**src/rtl/id_queue_decoder_pkg.sv**
```systemverilog
// Shared MIPS32 decode constants for the HeliumCPUv2 decode stage: opcodes,
// funct codes, instruction-type codes and opcode-class helpers.
package id_queue_decoder_pkg;

    typedef enum logic [1:0] {
        R_TYPE = 2'd0,
        I_TYPE = 2'd1,
        J_TYPE = 2'd2
    } inst_type_e;

    localparam logic [5:0] OP_SPECIAL = 6'h00, OP_REGIMM = 6'h01, OP_J     = 6'h02;
    localparam logic [5:0] OP_JAL     = 6'h03, OP_BEQ    = 6'h04, OP_BNE   = 6'h05;
    localparam logic [5:0] OP_BLEZ    = 6'h06, OP_BGTZ   = 6'h07, OP_ADDI  = 6'h08;
    localparam logic [5:0] OP_ADDIU   = 6'h09, OP_SLTI   = 6'h0a, OP_SLTIU = 6'h0b;
    localparam logic [5:0] OP_ANDI    = 6'h0c, OP_ORI    = 6'h0d, OP_XORI  = 6'h0e;
    localparam logic [5:0] OP_LUI     = 6'h0f, OP_LB     = 6'h20, OP_LH    = 6'h21;
    localparam logic [5:0] OP_LW      = 6'h23, OP_LBU    = 6'h24, OP_LHU   = 6'h25;
    localparam logic [5:0] OP_SB      = 6'h28, OP_SH     = 6'h29, OP_SW    = 6'h2b;

    localparam logic [5:0] FN_SLL = 6'h00, FN_SRL = 6'h02, FN_SRA = 6'h03, FN_JR = 6'h08;

    function automatic logic is_load_op(input logic [5:0] op);
        return op inside {OP_LB, OP_LH, OP_LW, OP_LBU, OP_LHU};
    endfunction

    function automatic logic is_store_op(input logic [5:0] op);
        return op inside {OP_SB, OP_SH, OP_SW};
    endfunction

    // ALU-immediate ops whose immediate is sign-extended
    function automatic logic is_arith_imm_op(input logic [5:0] op);
        return op inside {OP_ADDI, OP_ADDIU, OP_SLTI, OP_SLTIU};
    endfunction

    function automatic logic is_logic_imm_op(input logic [5:0] op);
        return op inside {OP_ANDI, OP_ORI, OP_XORI};
    endfunction

    function automatic logic is_branch_op(input logic [5:0] op);
        return op inside {OP_BEQ, OP_BNE, OP_BLEZ, OP_BGTZ, OP_REGIMM};
    endfunction

endpackage

```
**src/rtl/inst_field_decode.sv**
```systemverilog
// Combinational MIPS32 field decoder: raw fields, type, extended immediate,
// write destination and the register-read flags used for load-use detection.
module inst_field_decode
    import id_queue_decoder_pkg::*;
#(
    parameter int W          = 32,
    parameter int REG_ADDR_W = 5
) (
    input  logic [W-1:0]          inst,
    input  logic [W-1:0]          pc,
    output logic [5:0]            op_code,
    output logic [5:0]            funct,
    output logic [REG_ADDR_W-1:0] rs,
    output logic [REG_ADDR_W-1:0] rt,
    output logic [REG_ADDR_W-1:0] rd,
    output logic [4:0]            shamt,
    output logic [1:0]            inst_type,
    output logic [W-1:0]          imm,
    output logic [REG_ADDR_W-1:0] reg_write_addr,
    output logic                  is_load,
    output logic                  reads_rs,
    output logic                  reads_rt
);

    logic [W-1:0] pc_plus4;
    logic         unused_pc_low;

    assign pc_plus4      = pc + W'(4);
    assign unused_pc_low = ^pc_plus4[W-5:0];

    // NOTE: every output is given a default first so no path through this block infers a latch.
    always_comb begin
        op_code        = inst[31:26];
        funct          = inst[5:0];
        rs             = REG_ADDR_W'(inst[25:21]);
        rt             = REG_ADDR_W'(inst[20:16]);
        rd             = REG_ADDR_W'(inst[15:11]);
        shamt          = inst[10:6];
        inst_type      = I_TYPE;
        imm            = '0;
        reg_write_addr = '0;
        is_load        = is_load_op(op_code);
        reads_rs       = !(op_code inside {OP_J, OP_JAL, OP_LUI});
        reads_rt       = (op_code == OP_SPECIAL) || is_store_op(op_code) ||
                         (op_code inside {OP_BEQ, OP_BNE});

        if (op_code == OP_SPECIAL) begin
            inst_type      = R_TYPE;
            imm            = (funct inside {FN_SLL, FN_SRL, FN_SRA}) ? W'(shamt) : '0;
            reg_write_addr = (funct == FN_JR) ? '0 : rd;
        end else if (op_code inside {OP_J, OP_JAL}) begin
            inst_type      = J_TYPE;
            imm            = W'({pc_plus4[W-1:W-4], inst[25:0], 2'b00});
            reg_write_addr = (op_code == OP_JAL) ? REG_ADDR_W'(31) : '0;
        end else if (is_load_op(op_code) || is_arith_imm_op(op_code)) begin
            imm            = {{(W-16){inst[15]}}, inst[15:0]};
            reg_write_addr = rt;
        end else if (is_store_op(op_code)) begin
            imm            = {{(W-16){inst[15]}}, inst[15:0]};
        end else if (is_logic_imm_op(op_code)) begin
            imm            = W'(inst[15:0]);
            reg_write_addr = rt;
        end else if (op_code == OP_LUI) begin
            imm            = W'({inst[15:0], 16'h0000});
            reg_write_addr = rt;
        end else if (is_branch_op(op_code)) begin
            imm            = {{(W-18){inst[15]}}, inst[15:0], 2'b00};
        end
    end

endmodule

```
**src/rtl/id_queue_decoder.sv**
```systemverilog
// Two-entry (output + skid) decode stage with valid/ready on both sides and
// hardware load-use bubble insertion.
module id_queue_decoder
    import id_queue_decoder_pkg::*;
#(
    parameter int W          = 32,
    parameter int REG_ADDR_W = 5,
    parameter int LU_DETECT  = 1,
    parameter int CNT_W      = 16
) (
    input  logic                  clk,
    input  logic                  rst,
    input  logic                  flush,
    input  logic                  in_valid,
    output logic                  in_ready,
    input  logic [W-1:0]          inst,
    input  logic [W-1:0]          pc,
    output logic                  out_valid,
    input  logic                  out_ready,
    output logic [5:0]            op_code,
    output logic [5:0]            funct,
    output logic [REG_ADDR_W-1:0] rs,
    output logic [REG_ADDR_W-1:0] rt,
    output logic [REG_ADDR_W-1:0] rd,
    output logic [4:0]            shamt,
    output logic [1:0]            inst_type,
    output logic [W-1:0]          imm,
    output logic [REG_ADDR_W-1:0] reg_write_addr,
    output logic [W-1:0]          pc_out,
    output logic [CNT_W-1:0]      lu_bubbles
);

    typedef struct packed {
        logic [5:0]            op_code;
        logic [5:0]            funct;
        logic [REG_ADDR_W-1:0] rs;
        logic [REG_ADDR_W-1:0] rt;
        logic [REG_ADDR_W-1:0] rd;
        logic [4:0]            shamt;
        logic [1:0]            inst_type;
        logic [W-1:0]          imm;
        logic [REG_ADDR_W-1:0] reg_write_addr;
        logic [W-1:0]          pc;
        logic                  is_load;
        logic                  reads_rs;
        logic                  reads_rt;
    } dec_t;

    wire dec_t in_dec;
    wire dec_t sk_dec;
    dec_t      src_dec, out_q;

    logic                  out_v, skid_v, hold;
    logic [REG_ADDR_W-1:0] lu_rt, lu_rt_next;
    logic [W-1:0]          skid_inst, skid_pc;
    logic                  take_in, xfer_out, load_out, to_skid;
    logic                  out_v_next, skid_v_next, hold_next, dep;
    logic                  unused_out_reads;

    inst_field_decode #(.W(W), .REG_ADDR_W(REG_ADDR_W)) u_dec_in (
        .inst(inst), .pc(pc),
        .op_code(in_dec.op_code), .funct(in_dec.funct), .rs(in_dec.rs), .rt(in_dec.rt),
        .rd(in_dec.rd), .shamt(in_dec.shamt), .inst_type(in_dec.inst_type), .imm(in_dec.imm),
        .reg_write_addr(in_dec.reg_write_addr), .is_load(in_dec.is_load),
        .reads_rs(in_dec.reads_rs), .reads_rt(in_dec.reads_rt)
    );
    assign in_dec.pc = pc;

    inst_field_decode #(.W(W), .REG_ADDR_W(REG_ADDR_W)) u_dec_skid (
        .inst(skid_inst), .pc(skid_pc),
        .op_code(sk_dec.op_code), .funct(sk_dec.funct), .rs(sk_dec.rs), .rt(sk_dec.rt),
        .rd(sk_dec.rd), .shamt(sk_dec.shamt), .inst_type(sk_dec.inst_type), .imm(sk_dec.imm),
        .reg_write_addr(sk_dec.reg_write_addr), .is_load(sk_dec.is_load),
        .reads_rs(sk_dec.reads_rs), .reads_rt(sk_dec.reads_rt)
    );
    assign sk_dec.pc = skid_pc;

    always_comb begin
        take_in     = in_valid && in_ready;
        xfer_out    = out_valid && out_ready;
        load_out    = skid_v ? xfer_out : (take_in && (!out_v || xfer_out));
        to_skid     = take_in && out_v && !xfer_out;
        skid_v_next = skid_v ? !xfer_out : to_skid;
        out_v_next  = load_out || (out_v && !xfer_out);
        src_dec     = skid_v ? sk_dec : in_dec;
        // The entry entering out is compared against the load leaving at this same edge.
        lu_rt_next  = lu_rt;
        if (xfer_out)
            lu_rt_next = (out_q.is_load && out_q.rt != '0) ? out_q.rt : '0;
        dep         = (LU_DETECT != 0) && (lu_rt_next != '0) &&
                      ((src_dec.reads_rs && src_dec.rs == lu_rt_next) ||
                       (src_dec.reads_rt && src_dec.rt == lu_rt_next));
        hold_next   = load_out && dep;
    end

    // NOTE: state updates use non-blocking assignments; the payload registers are reset too
    // because out_q drives visible outputs that must read zero after reset.
    always_ff @(posedge clk) begin
        if (rst) begin
            out_v      <= 1'b0;
            skid_v     <= 1'b0;
            hold       <= 1'b0;
            lu_rt      <= '0;
            out_q      <= '0;
            skid_inst  <= '0;
            skid_pc    <= '0;
            in_ready   <= 1'b1;
            out_valid  <= 1'b0;
            lu_bubbles <= '0;
        end else if (flush) begin
            out_v     <= 1'b0;
            skid_v    <= 1'b0;
            hold      <= 1'b0;
            lu_rt     <= '0;
            in_ready  <= 1'b1;
            out_valid <= 1'b0;
        end else begin
            if (load_out)
                out_q <= src_dec;
            if (to_skid) begin
                skid_inst <= inst;
                skid_pc   <= pc;
            end
            if (hold && lu_bubbles != '1)
                lu_bubbles <= lu_bubbles + CNT_W'(1);
            out_v     <= out_v_next;
            skid_v    <= skid_v_next;
            hold      <= hold_next;
            lu_rt     <= lu_rt_next;
            in_ready  <= !skid_v_next;
            out_valid <= out_v_next && !hold_next;
        end
    end

    assign op_code          = out_q.op_code;
    assign funct            = out_q.funct;
    assign rs               = out_q.rs;
    assign rt               = out_q.rt;
    assign rd               = out_q.rd;
    assign shamt            = out_q.shamt;
    assign inst_type        = out_q.inst_type;
    assign imm              = out_q.imm;
    assign reg_write_addr   = out_q.reg_write_addr;
    assign pc_out           = out_q.pc;
    assign unused_out_reads = out_q.reads_rs ^ out_q.reads_rt;

endmodule

```
**config.mk**
```make
export PLATFORM = ihp-sg13g2
export DESIGN_NAME = id_queue_decoder
export DESIGN_NICKNAME = d
export VERILOG_FILES = /design/src/rtl/id_queue_decoder_pkg.sv /design/src/rtl/inst_field_decode.sv /design/src/rtl/id_queue_decoder.sv
export SDC_FILE = /design/constraint.sdc
export NUM_CORES = 1
export LEC_CHECK = 0
export BUFFER_PORTS_ARGS = -buffer_cell sg13g2_buf_2
export CORE_MARGIN = 20
export CORE_UTILIZATION = 40
export DETAILED_ROUTE_END_ITERATION = 10
export GPL_TIMING_DRIVEN = 0
export SLEW_MARGIN = 15
export SYNTH_ARGS = -nofsm -noshare
export SYNTH_HDL_FRONTEND = slang
export SYNTH_SLANG_ARGS = --single-unit
```
**constraint.sdc**
```tcl
create_clock -name clk -period 1.6 [get_ports clk]
set_clock_uncertainty 0.05 [all_clocks]
set_input_delay 0 -clock clk [delete_from_list [all_inputs] [get_ports clk]]
set_output_delay 0 -clock clk [all_outputs]
set_load 0.05 [all_outputs]
```
# Word level (Yosys, flattened, before mapping)
# Cells that the tools add are included.
# word_totals
ram_bits,0
regBits,194
latch_bits,0
romBits,0
mem_count,0
wordCells,176
output_inout_bits,121
# classes
n_div,0
shift,0
reduce_logical,56
mul,0
magnitude_cmp,0
bitwise_logic,1
eq_ne,55
n_mux,41
add_sub_neg,3
# ops
op,count
$mux W32,14
$eq A6 B4 Y1 const B,18
$mux W106,1
$mux W5,20
$eq A6 B6 Y1 const B,16
$add A32 B3 Y32 const B,2
$eq A6 B2 Y1 const B,8
$eq A6 B3 Y1 const B,8
$reduce_bool A5 Y1,6
$logic_not A6 Y1,4
$reduce_bool A3 Y1,8
$add A16 B1 Y16 const B,1
$ne A16 B16 Y1 const B,1
$logic_and A1 B1 Y1,13
$eq A6 B1 Y1 const B,2
$eq A5 B5 Y1,2
$logic_or A1 B1 Y1,9
$mux W2,4
$reduce_bool A2 Y1,4
$reduce_bool A4 Y1,2
$logic_not A1 Y1,6
$reduce_and A2 Y1,3
$mux W1,2
$reduce_or A2 Y1,1
$not A1 Y1,1

# Depth between registers and ports, before layout
# Gate-level depths: netlist of the first run.
# logic_depth
ltp_word,17
ltp_mapped,10

# By module
# Synthesis of the first run repeated with hierarchy kept, for this count alone.
# unflattened
hier_cells,1494
area_unflattened_um2,21688.8
# modules_own_cells
mod,n_inst,area_each_um2,cells_per_inst
id_queue_decoder,1,18151.2,1115
inst_field_decode (u_dec_skid),1,1784.1,190
inst_field_decode (u_dec_in),1,1753.5,189

# Worst setup path after synthesis of the first run
# No wires, ideal clock.
# synth_path
kind,reg2reg
start,register out_valid
end,register hold
arrival_time_ps,1387
path_buffers,2
setup_slack_ps,36
synth_period_minus_slack_ps,1564
stages_incl_launch_ff,10
t_required_ps,1423
cell_sequence,dfrbpq_1 buf_16 and2_2 buf_8 o21ai_1 xor2_1 nor3_2 nand4_1 a221oi_1 nor2b_1
# synth_between
elab_chain_cells,7
word_cells_on_any_way,13
cone_classes,eq/ne (2); mux (2); reduce/logical (9)
# synth_lines
element,line_no,source
start: declaration,id_queue_decoder.sv:18,"output logic out_valid,"
start signal: assignment,id_queue_decoder.sv:131,out_valid <= out_v_next && !hold_next;
$logic_and A1 B1 Y1 *,id_queue_decoder.sv:80,xfer_out = out_valid && out_ready;
$mux W5,id_queue_decoder.sv:88,if (xfer_out)
"$eq A5 B5 Y1, on equally long branches","id_queue_decoder.sv:91, id_queue_decoder.sv:92",
"$logic_and A1 B1 Y1, on equally long branches","id_queue_decoder.sv:91, id_queue_decoder.sv:92",
$logic_or A1 B1 Y1,id_queue_decoder.sv:91,((src_dec.reads_rs && src_dec.rs == lu_rt_next) ||
$logic_and A1 B1 Y1,id_queue_decoder.sv:90,dep = (LU_DETECT != 0) && (lu_rt_next != '0) &&
$logic_and A1 B1 Y1 *,id_queue_decoder.sv:93,hold_next = load_out && dep;
end signal: assignment,id_queue_decoder.sv:128,hold <= hold_next;
end: declaration,id_queue_decoder.sv:53,"logic out_v, skid_v, hold;"
# Mark *: on every way between the ends. The rest lies on a longest branch, timed or not.
# A chain may end at the register's enable or synchronous reset.

# Final worst setup path of the first run
# layout_path
start,register skid_inst[28]
end,"register out_q, in the netlist imm[20]"
# layout_between
elab_chain_cells,10
word_cells_on_any_way,39
cone_classes,eq/ne (23); mux (8); reduce/logical (8)
# layout_lines
element,line_no,source
start: declaration,id_queue_decoder.sv:55,"logic [W-1:0] skid_inst, skid_pc;"
start signal: assignment,id_queue_decoder.sv:121,skid_inst <= inst;
$eq A6 B3 Y1 / $eq A6 B1 Y1 (equally long branches),id_queue_decoder_pkg.sv:40,"return op inside {OP_BEQ, OP_BNE, OP_BLEZ, OP_BGTZ, OP_REGIMM};"
$reduce_bool A5 Y1,id_queue_decoder_pkg.sv:40,
$mux W32,inst_field_decode.sv:66,end else if (is_branch_op(op_code)) begin
$mux W32,inst_field_decode.sv:63,end else if (op_code == OP_LUI) begin
$mux W32,inst_field_decode.sv:60,end else if (is_logic_imm_op(op_code)) begin
$mux W32,inst_field_decode.sv:58,end else if (is_store_op(op_code)) begin
$mux W32,inst_field_decode.sv:55,end else if (is_load_op(op_code) || is_arith_imm_op(op_code)) begin
$mux W32,inst_field_decode.sv:51,"end else if (op_code inside {OP_J, OP_JAL}) begin"
$mux W32 *,inst_field_decode.sv:47,if (op_code == OP_SPECIAL) begin
$mux W106 *,id_queue_decoder.sv:85,src_dec = skid_v ? sk_dec : in_dec;
end signal: assignment,id_queue_decoder.sv:119,out_q <= src_dec;
end: declaration,id_queue_decoder.sv:51,"dec_t src_dec, out_q;"
# Marked as above.

==> summary.txt, run 1 <==
Die
  – Die width: 267.0 um
  – I/O pin total: 190
  – Core Rows: 59
  – TAP cells: 0
  – Die Y: ~270 um
  – Initial Util: around two fifths
  – Die Area: between 0.07 and 0.08 mm^2
  – Core area: between 0.05 and 0.06 mm^2

Yosys
  – Ys Warns: 1
  – Yosys reg bits: around 190
  – Register area share after synthesis: a little under half
  – Main flop type after synthesis: dfrbpq_1
  – Synth top area cells: dfrbpq_1 46%, buf_1 6.5%, nand2_1 6.3%, nor2_1 6.2%, a21oi_1 6.1%
  – Synth Cell Area: 0.02062 mm^2
  – Post-synth cell types: 37
  – Syn avg cell area: between 15 and 20 um^2
  – Most numerous cell in the Yosys netlist: dfrbpq_1
  – Cells after Synth: roughly 1.4k
  – Synth area leader: dfrbpq_1
  – Post-synth top area share: roughly 46%
  – Commonest cells post-synth: 194 x dfrbpq_1, 185 x buf_1, 180 x nand2_1

Placed design
  – GP Congestion: 0.5598
  – IO buf count: between 150 and 200
  – Area after detailed placement: around 0.024 mm^2
  – Place WS: -0.8112 ns
  – Cells after DPL: between 1.5k and 2k
  – Post-DP HPWL: between 40 and 50 mm

STA
  – Max Slew Vio Count: 0
  – Tcrit/Tclk final: 100.7%
  – Max-slew headroom: around 88%
  – RSZ-0062 raised after global routing: true
  – Max frequency: 620.4 MHz
  – Count of endpoints failing setup in the final report: 1
  – Worst Setup Slack, final: -0.01177 ns
  – Setup TNS: -0.01177 ns
  – WHS: -0.001681 ns
  – Final hold violation count: 1
  – Pins over their fanout limit: 1
  – Slew @ Worst Pin: between 0.2 and 0.3 ns
  – Fin crit period: roughly 1.6 ns

Clock network
  – Clk Tree Root Cell: buf_8
  – CTS buffer count: 49
  – Bufs on Longest Clock Path: 3
  – Clock Latency Late Sink: 0.38 ns
  – Clock-pin slew on the worst setup and hold paths: about 0.030 ns
  – CTS sink count: 194
  – CTS tree: done
  – H-tree depth: 5

Global route
  – Number of global-route vias before repair: between 10k and 15k
  – Largest net degree at the start of global routing: 17
  – Grt ovf: 0
  – First-pass GRT wire length: between 80 and 90 mm
  – Antenna violations before repair: 0
  – Gr usage total: 10.75%

Worst setup path
  – Worst endpoint required time: about 1.8 ns
  – WP data arrival: approximately 1.8 ns
  – Critical Path Sink Type: flop
  – Startpoint Class: flop
  – Worst-path fanout max: 8
  – WS Path Type: reg2reg

Route
  – Initial DRT Pass Iterations: 5
  – Starting DRT DRC Count: roughly 720
  – Via count: 11.49k
  – ANT nets after route: 0
  – Vias per inst: between 5 and 6
  – Residual DRC: 0
  – Final wirelength: slightly below 60 mm
  – Avg WL per Cell: approximately 30 um

Layout
  – Final nets: between 2k and 2.5k
  – Fillers: 2824
  – Final instance count without filler cells: around 2.0k
  – Design area: 0.02787 mm^2
  – Layout cell share with drive strength beyond 1: approximately a fifth
  – Syn-to-layout area delta: 35.19%
  – Antenna Cells: 0

Run
  – Max-Cap Viols: 0

Status
  – Failing checks: negative hold slack, max-fanout violations, negative setup slack
  – Outcome: finished, violations left

Pwr
  – Peak supply drop: ~16 mV
  – P_leak: between 1.5 and 2 uW
  – Power density over the cells: approximately 460 mW/mm^2

Worst hold path
  – Hold/Removal Path Class: in2reg
[report_power, final]
| group | internal (uW) | switching (uW) |
|---|---|---|
| clock network | 2970 | 1540 |
| registers | 6780 | 58.2 |
| logic | 536 | 860 |
| total | 10300 | 2460 |
[sequential cells by signal (all words and copies together), names as in the netlist]
register,count
imm,32
pc_out,32
skid_inst,32
skid_pc,32
lu_bubbles,16
funct,6
op_code,6
lu_rt,5
rd,5
reg_write_addr,5
rs,5
rt,5
shamt,5
inst_type,2
hold,1
in_ready,1
out_q,1
out_v,1
out_valid,1
skid_v,1
[per-stage QoR]
| stage | hold slack, ns | power, uW | util (%) |
|---|---|---|---|
| 5_1_grt | 0.01287 | 13100 | 55.16 |
| 3_5_place_dp | 0.1389 | 8112 | 47.89 |
| 4_1_cts | 0.001880 | 12760 | 54.23 |
| 2_1_floorplan | 0.05576 | 7677 | - |
| 3_3_place_gp | 0.1353 | 8051 | 46.55 |
| 6_report | -0.001681 | 12750 | 55.16 |
[worst max-delay path, cell delays in order, from the launching register on]
cell	delay, ns
dfrbpq_2	0.20
buf_8	0.08
buf_8	0.08
and2_2	0.10
nor3_2	0.11
o21ai_1	0.06
buf_2	0.10
and2_2	0.09
buf_2	0.10
buf_8	0.09
a221oi_1	0.27
a21oi_1	0.08
nor2_1	0.07
[layout make-up]
type | instances | area [um^2] | area share [%]
repair buffers | 374 | 4166 | 14.95
tie cells | 194 | 1408 | 5.052
flip-flops and latches | 194 | 9517 | 34.15
clock buffers | 49 | 1504 | 5.397
multi-input cells | 903 | 8967 | 32.17
plain buffers | 235 | 2166 | 7.773
clock inverters | 2 | 10.89 | 0.03906
inverters | 23 | 130.6 | 0.4688
[timing repair]
action,4_1_cts,5_1_grt
setup buffers,19,27
pin swaps,27,27
hold endpoints to repair,142,0
gates resized for setup,107,49
hold buffers,69,0
setup endpoints to repair,158,132
[cell usage in the layout (no fill, tap or decap), types with 11 or more instances in the layout]
cell / Yosys / layout
nand4_1: 26 / 26
nand3_1: 15 / 15
a21oi_1: 138 / 134
nor2b_1: 12 / 11
buf_4: 9 / 18
nor2_1: 175 / 171
buf_2: 35 / 230
nor3_1: 92 / 86
nand2_1: 180 / 178
a22oi_1: 42 / 42
buf_16: 3 / 20
buf_1: 185 / 252
tiehi: 1 / 194
o21ai_1: 24 / 24
inv_1: 21 / 22
dfrbpq_1: 194 / 187
a221oi_1: 49 / 49
xnor2_1: 12 / 12
mux2_1: 55 / 55
dlygate4sd3_1: 0 / 68
xor2_1: 18 / 18
nand2b_1: 15 / 14
buf_8: 10 / 69
[per-layer routing]
| metal | vias up | wire length, um | track usage (%) |
|---|---|---|---|
| Metal1 | 5752 | - | - |
| Metal2 | 5176 | 28260 | 25.53 |
| Metal3 | 539 | 26610 | 17.32 |
| Metal4 | 27 | 4428 | 0.9733 |
| Metal5 | - | 282 | 0.08605 |
[path summary, 6_finish.rpt]
check                startpoint       end  slack [ns]  cells past startpoint
setup / recovery  skid_inst[28]   imm[20]       -0.01                     12
hold / removal              rst  out_q[2]      -0.002                      3
setup reg to reg  skid_inst[28]   imm[20]       -0.01                     12
hold reg to reg         imm[31]   imm[31]        0.24                      2
[kinds of logic after synthesis]
logic type | after synthesis | share of synthesized area (%)
and+or+nand+nor | 551 | 21.94
buffers and inverters | 265 | 11.12
AOI/OAI and AO/OA | 262 | 13.36
DFF | 194 | 46.10
muxes | 60 | 5.325
xor gates and xnor gates | 30 | 2.112
other | 1 | 0.03521
Note: power is estimated with default switching activity, not from simulation.
==> run 2, diff against run 1 <==
CELL_PAD_IN_SITES_DETAIL_PLACEMENT = 1   (was default)
CELL_PAD_IN_SITES_GLOBAL_PLACEMENT = 1   (was default)
PLACE_DENSITY_LB_ADDON = 0.1   (was default)
==> summary.txt, run 2 (synthesized netlist as in run 1, its figures left out) <==
Clock network
  – CTS buffer count: 49
  – Clock Latency Late Sink: around 0.39 ns
  – Clock-pin slew on the worst setup and hold paths: around 0.03 ns
  – H-tree depth: 5
  – Clk Tree Root Cell: buf_8
  – Bufs on Longest Clock Path: 3
  – CTS sink count: between 150 and 200
  – CTS tree: done

Pwr
  – Net Switching: approximately 2600 uW
  – Net Sw Frac: 20.06%
  – Clock Power Share: 35.8%
  – Comb pwr share: approximately 11%
  – Int Pwr: 10300 uW
  – Peak supply drop: around 14 mV
  – Power density over the cells: ~460 mW/mm^2
  – Flop pwr share: a little over half
  – Final Power: ~13000 uW
  – P_leak: approximately 1.4 uW

Global route
  – First-pass GRT wire length: roughly 95 mm
  – Largest net degree at the start of global routing: 17
  – Grt ovf: 0
  – Number of global-route vias before repair: around 12k
  – Antenna violations before repair: 0
  – Gr usage total: a little under an eighth

Layout
  – Most frequent cells in the layout: 252 x buf_1, 226 x buf_2, 194 x tiehi, 187 x dfrbpq_1, 179 x nand2_1
  – Syn-to-layout area delta: 35.45%
  – Layout cell share with drive strength beyond 1: about a fifth
  – Antenna Cells: 0
  – Final Util: between 50 and 60%
  – Final nets: roughly 2.0k
  – Most common cell after layout, fill and taps aside: buf_1

Placed design
  – IO buf count: 166
  – Post-DP HPWL: approximately 50 mm
  – GP Congestion: 0.5454

Status
  – Failing checks: max-fanout violations
  – Outcome: finished, violations left

Worst setup path
  – Top delay family on crit path: buffers and inverters
  – Worst-path fanout max: 8
  – CP most frequent cell: buf_1
  – Worst endpoint required time: roughly 1.8 ns
  – Critical Path Sink Type: flop
  – WP data arrival: approximately 1.8 ns
  – WS Path Type: reg2reg
  – Buf+Inv Stages, Crit Path: 4
  – Critical path cell sequence: buf_16 -> or2_1 -> buf_1 -> nor3_2 -> buf_2 -> buf_1 -> a22oi_1 -> a21oi_2 -> nand2_1 -> a21oi_1
  – Highest-delay cell along the critical path: dfrbpq_2
  – R2R setup slack: between 0.015 and 0.02 ns
  – Startpoint Class: flop
  – Slowest stage delay, CP: roughly 0.21 ns

Route
  – Starting DRT DRC Count: 900
  – Vias per inst: 5.958
  – Via count: between 10k and 15k
  – Metal2 Wirelength: approximately 35 mm
  – Avg WL per Cell: 33.25 um
  – Residual DRC: 0
  – Top sig layer: Metal5
  – Initial DRT Pass Iterations: 4
  – ANT nets after route: 0
  – Final wirelength: approximately 66 mm
  – Metal4 WL: 3.360 mm
  – Metal3 wire len: approximately 27 mm

STA
  – Pins over their fanout limit: 1
  – Count of endpoints failing setup in the final report: 0
  – Final hold violation count: 0
  – Slew @ Worst Pin: around 0.52 ns
  – Fin crit period: between 1.5 and 2 ns
  – Tcrit/Tclk final: between 90% and 100%
  – Max frequency: 631.7 MHz
  – WHS: 0.04939 ns
  – RSZ-0062 raised after global routing: true
  – Max Slew Vio Count: 0
  – Max-slew headroom: 79.31%

Worst hold path
  – Hold/Removal Path Class: in2reg

Die
  – I/O pin total: 190
  – TAP cells: 0
  – Die width: 267.0 um
  – Die Y: 267.0 um
  – Core Rows: 59
  – Die Area: around 0.07 mm^2
  – Initial Util: between 40 and 50%
  – Core area: 0.05053 mm^2

Run
  – Max-Cap Viols: 0
-- run 2: changes by cell type in the layout (fill, tap and decap cells not counted), sizes merged --
cell | previous run | this run
dlygate4sd3 | 68 | 69
-- run 2: cell type report --
cell class | instances | area (um^2)
Fill cell | 3476 | 22600
Buffer | 233 | 2154
Clock inverter | 2 | 10.89
Inverter | 23 | 132.5
Multi-Input combinational cell | 903 | 8992
Sequential cell | 194 | 9517
Timing Repair Buffer | 377 | 4206
Clock buffer | 49 | 1504
Tie cell | 194 | 1408
-- run 2: what timing repair did --
| action | CTS | global route |
|---|---|---|
| resized for setup | 104 | 71 |
| setup endpoints to repair | 158 | 141 |
| hold buffers | 70 | 0 |
| pin swaps | 22 | 33 |
| hold endpoints to repair | 139 | 0 |
| setup buffers | 25 | 27 |
-- run 2: worst reg2reg max path, stage by stage, from the launching register on --
cell and delay (ns):
dfrbpq_2 0.21, buf_16 0.09, or2_1 0.13, buf_1 0.09
nor3_2 0.14, buf_2 0.13, buf_1 0.19, a22oi_1 0.17
a21oi_2 0.12, nand2_1 0.07, a21oi_1 0.08
-- run 2: power by group through the flow --
stage          clock, uW  sequential (uW)  combinational, uW
3_5_place_dp           0             6900               1240
2_1_floorplan          0             6870                803
3_3_place_gp           0             6890               1180
4_1_cts             4640             6840               1390
5_1_grt             4840             6850               1550
6_report            4610             6840               1440
-- run 2: path summary, 6_finish.rpt --
| path | depth (start not counted) | endpoint | from |
|---|---|---|---|
| worst min-delay path | 5 | op_code[2] | inst[28] |
| worst max-delay path | 10 | imm[15] | skid_inst[30] |
| worst min register to register | 2 | imm[14] | imm[14] |
| worst max register to register | 10 | imm[15] | skid_inst[30] |
-- run 2: per-layer routing --
layer	up-vias	global-route usage, %
Metal1	5763	-
Metal2	5550	30.41
Metal3	446	17.49
Metal4	8	0.6128
Metal5	-	0.01434
-- run 2: per-stage QoR --
step	setup TNS [ns]	cell area, um^2	std cells	setup slack (ns)
3_3_place_gp	-1.895	23520	1722	-0.1761
3_5_place_dp	-48.73	24200	1815	-0.6743
5_1_grt	-0.2149	27920	1975	-0.06669
6_report	0	27920	1975	0.01690
4_1_cts	-0.01938	27400	1957	-0.01244
2_1_floorplan	0	22020	1556	0.03576
==> run 3, diff against run 2 <==
==> constraint.sdc (replaced) <==
create_clock -name clk -period 1.6 [get_ports clk]
set_clock_uncertainty 0.05 [all_clocks]
set_input_delay 0.32 -clock clk [delete_from_list [all_inputs] [get_ports clk]]
set_output_delay 0.32 -clock clk [all_outputs]
set_load 0.05 [all_outputs]
==> summary.txt, run 3 (synthesized netlist as in run 1, its figures left out) <==
Worst setup path
  – Reg2Reg Depth: 12
  – WS Path Type: in2reg
  – Worst endpoint required time: around 1.8 ns
  – Top delay family on crit path: buffers and inverters
  – Slowest stage delay, CP: 0.34 ns
  – Startpoint Class: input pin
  – Buf+Inv Stages, Crit Path: 5
  – Worst-path fanout max: 8
  – Critical path cell sequence: buf_8 -> buf_1 -> nor3_2 -> buf_1 -> nand3_1 -> and2_1 -> buf_2 -> buf_2 -> a221oi_1 -> a21oi_1 -> nor2_1
  – Worst path depth: 11
  – Highest-delay cell along the critical path: a221oi_1
  – Critical Path Sink Type: flop
  – WP data arrival: around 1.8 ns

Clock network
  – CTS buffer count: 49
  – CTS tree: done
  – Clk Tree Root Cell: buf_8
  – H-tree depth: 5
  – Bufs on Longest Clock Path: 3
  – CTS sink count: between 150 and 200
  – Clock-pin slew on the worst setup and hold paths: about 0.03 ns
  – Clock Latency Late Sink: 0.39 ns

Layout
  – Final Util: a little over half
  – Syn-to-layout area delta: 29.81%
  – Design area: approximately 0.027 mm^2
  – Most common cell after layout, fill and taps aside: buf_1
  – Final nets: ~2k
  – Most frequent cells in the layout: 249 x buf_1, 234 x buf_2, 194 x tiehi, 187 x dfrbpq_1, 179 x nand2_1
  – Antenna Cells: 0
  – Layout cell share with drive strength beyond 1: between 20% and 30%

Placed design
  – Place WS: -0.6743 ns
  – Area after detailed placement: roughly 0.024 mm^2
  – GP Congestion: about 0.55
  – IO buf count: 166
  – Post-DP HPWL: between 50 and 60 mm

STA
  – Fin crit period: approximately 1.6 ns
  – Count of endpoints failing setup in the final report: 1
  – Final hold violation count: 0
  – Pins over their fanout limit: 1
  – Max-slew headroom: around 86%
  – RSZ-0062 raised after global routing: true
  – Slew @ Worst Pin: 0.3533 ns
  – Tcrit/Tclk final: 101.0%
  – Max frequency: about 620 MHz
  – Worst Setup Slack, final: -0.01640 ns
  – Max Slew Vio Count: 0

Die
  – I/O pin total: 190
  – Die width: between 200 and 300 um
  – Die Area: between 0.07 and 0.08 mm^2
  – TAP cells: 0
  – Initial Util: 40.80%
  – Core area: approximately 0.051 mm^2
  – Die Y: about 270 um
  – Core Rows: around 60

Route
  – Vias per inst: 6.031
  – Avg WL per Cell: roughly 34 um
  – Residual DRC: 0
  – Metal4 WL: between 3 and 4 mm
  – Metal3 wire len: 26.94 mm
  – Via count: approximately 12k
  – Final wirelength: ~65 mm
  – ANT nets after route: 0
  – Starting DRT DRC Count: roughly 900
  – Initial DRT Pass Iterations: 5
  – Metal2 Wirelength: approximately 34 mm

Global route
  – Grt ovf: 0
  – Number of global-route vias before repair: about 12k
  – Largest net degree at the start of global routing: 17
  – Gr usage total: roughly 12%
  – First-pass GRT wire length: 93.23 mm
  – Antenna violations before repair: 0

Pwr
  – Final Power: approximately 13000 uW
  – Power density over the cells: approximately 480 mW/mm^2
  – Peak supply drop: approximately 14 mV
  – P_leak: between 1 and 1.5 uW

Worst hold path
  – Hold/Removal Path Class: in2reg
  – Worst hold stages: 3

Status
  – Outcome: finished, violations left
  – Failing checks: max-fanout violations, negative setup slack

Run
  – Max-Cap Viols: 0
run 3: cell types whose count changed in the layout (fill, tap and decap cells not counted), sizes merged:
cell         before  now
buf             589  592
dlygate4sd2       1    0
dlygate4sd3      69    0
run 3: layer usage:
layer,part of all wire (%),global-route usage [%],vias to the layer above
Metal1,-,-,5623
Metal2,52,29.66,5386
Metal3,42,17.38,469
Metal4,5.7,0.6669,29
Metal5,0.29,0.009561,-
run 3: through the flow:
stage | instances | TNS [ns] | hold WS (ns)
3_3_place_gp | 1722 | -7.734 | 0.2303
6_report | 1908 | -0.01640 | 0.08135
4_1_cts | 1890 | -0.01941 | 0.04397
3_5_place_dp | 1815 | -63.90 | 0.2399
5_1_grt | 1908 | -0.1975 | 0.04044
2_1_floorplan | 1556 | 0 | 0.2146
run 3: worst register-to-register path, stage by stage (launching register included):
cell	delay, ns
dfrbpq_1	0.17
buf_4	0.10
buf_8	0.08
nand4_1	0.10
nor2_1	0.07
buf_2	0.10
buf_8	0.10
buf_8	0.08
buf_8	0.08
a22oi_1	0.06
a221oi_1	0.33
a21oi_1	0.09
nor2_1	0.07
run 3: worst paths after layout:
| check | startpoint | to | slack (ns) |
|---|---|---|---|
| worst max-delay path | inst[31] | imm[24] | -0.02 |
| worst min-delay path | pc[10] | skid_pc[10] | 0.08 |
| worst max register to register | skid_inst[27] | imm[24] | 0.01 |
| worst min register to register | imm[14] | imm[14] | 0.25 |
run 3: layout make-up:
| class | count | area [um^2] |
|---|---|---|
| clock inverter | 2 | 10.89 |
| fill | 3541 | 23770 |
| inverter | 23 | 132.5 |
| multi-input combinational | 903 | 8979 |
| clock buffer | 49 | 1504 |
| sequential | 194 | 9517 |
| buffer | 233 | 2114 |
| timing repair buffer | 310 | 3095 |
| tie | 194 | 1408 |
run 3: what timing repair did:
action	4_1_cts	5_1_grt
setup buffers	28	26
endpoints found under the setup margin	158	141
hold buffers	0	0
cloned	0	0
gates resized for setup	106	71
pin swaps	24	31
run 3: report_power, final:
group | switching, uW | total [uW] | internal, uW
Clock | 1640 | 4620 | 2970
Combinational | 865 | 1320 | 459
Sequential | 61.0 | 6840 | 6780
Total | 2570 | 12800 | 10200
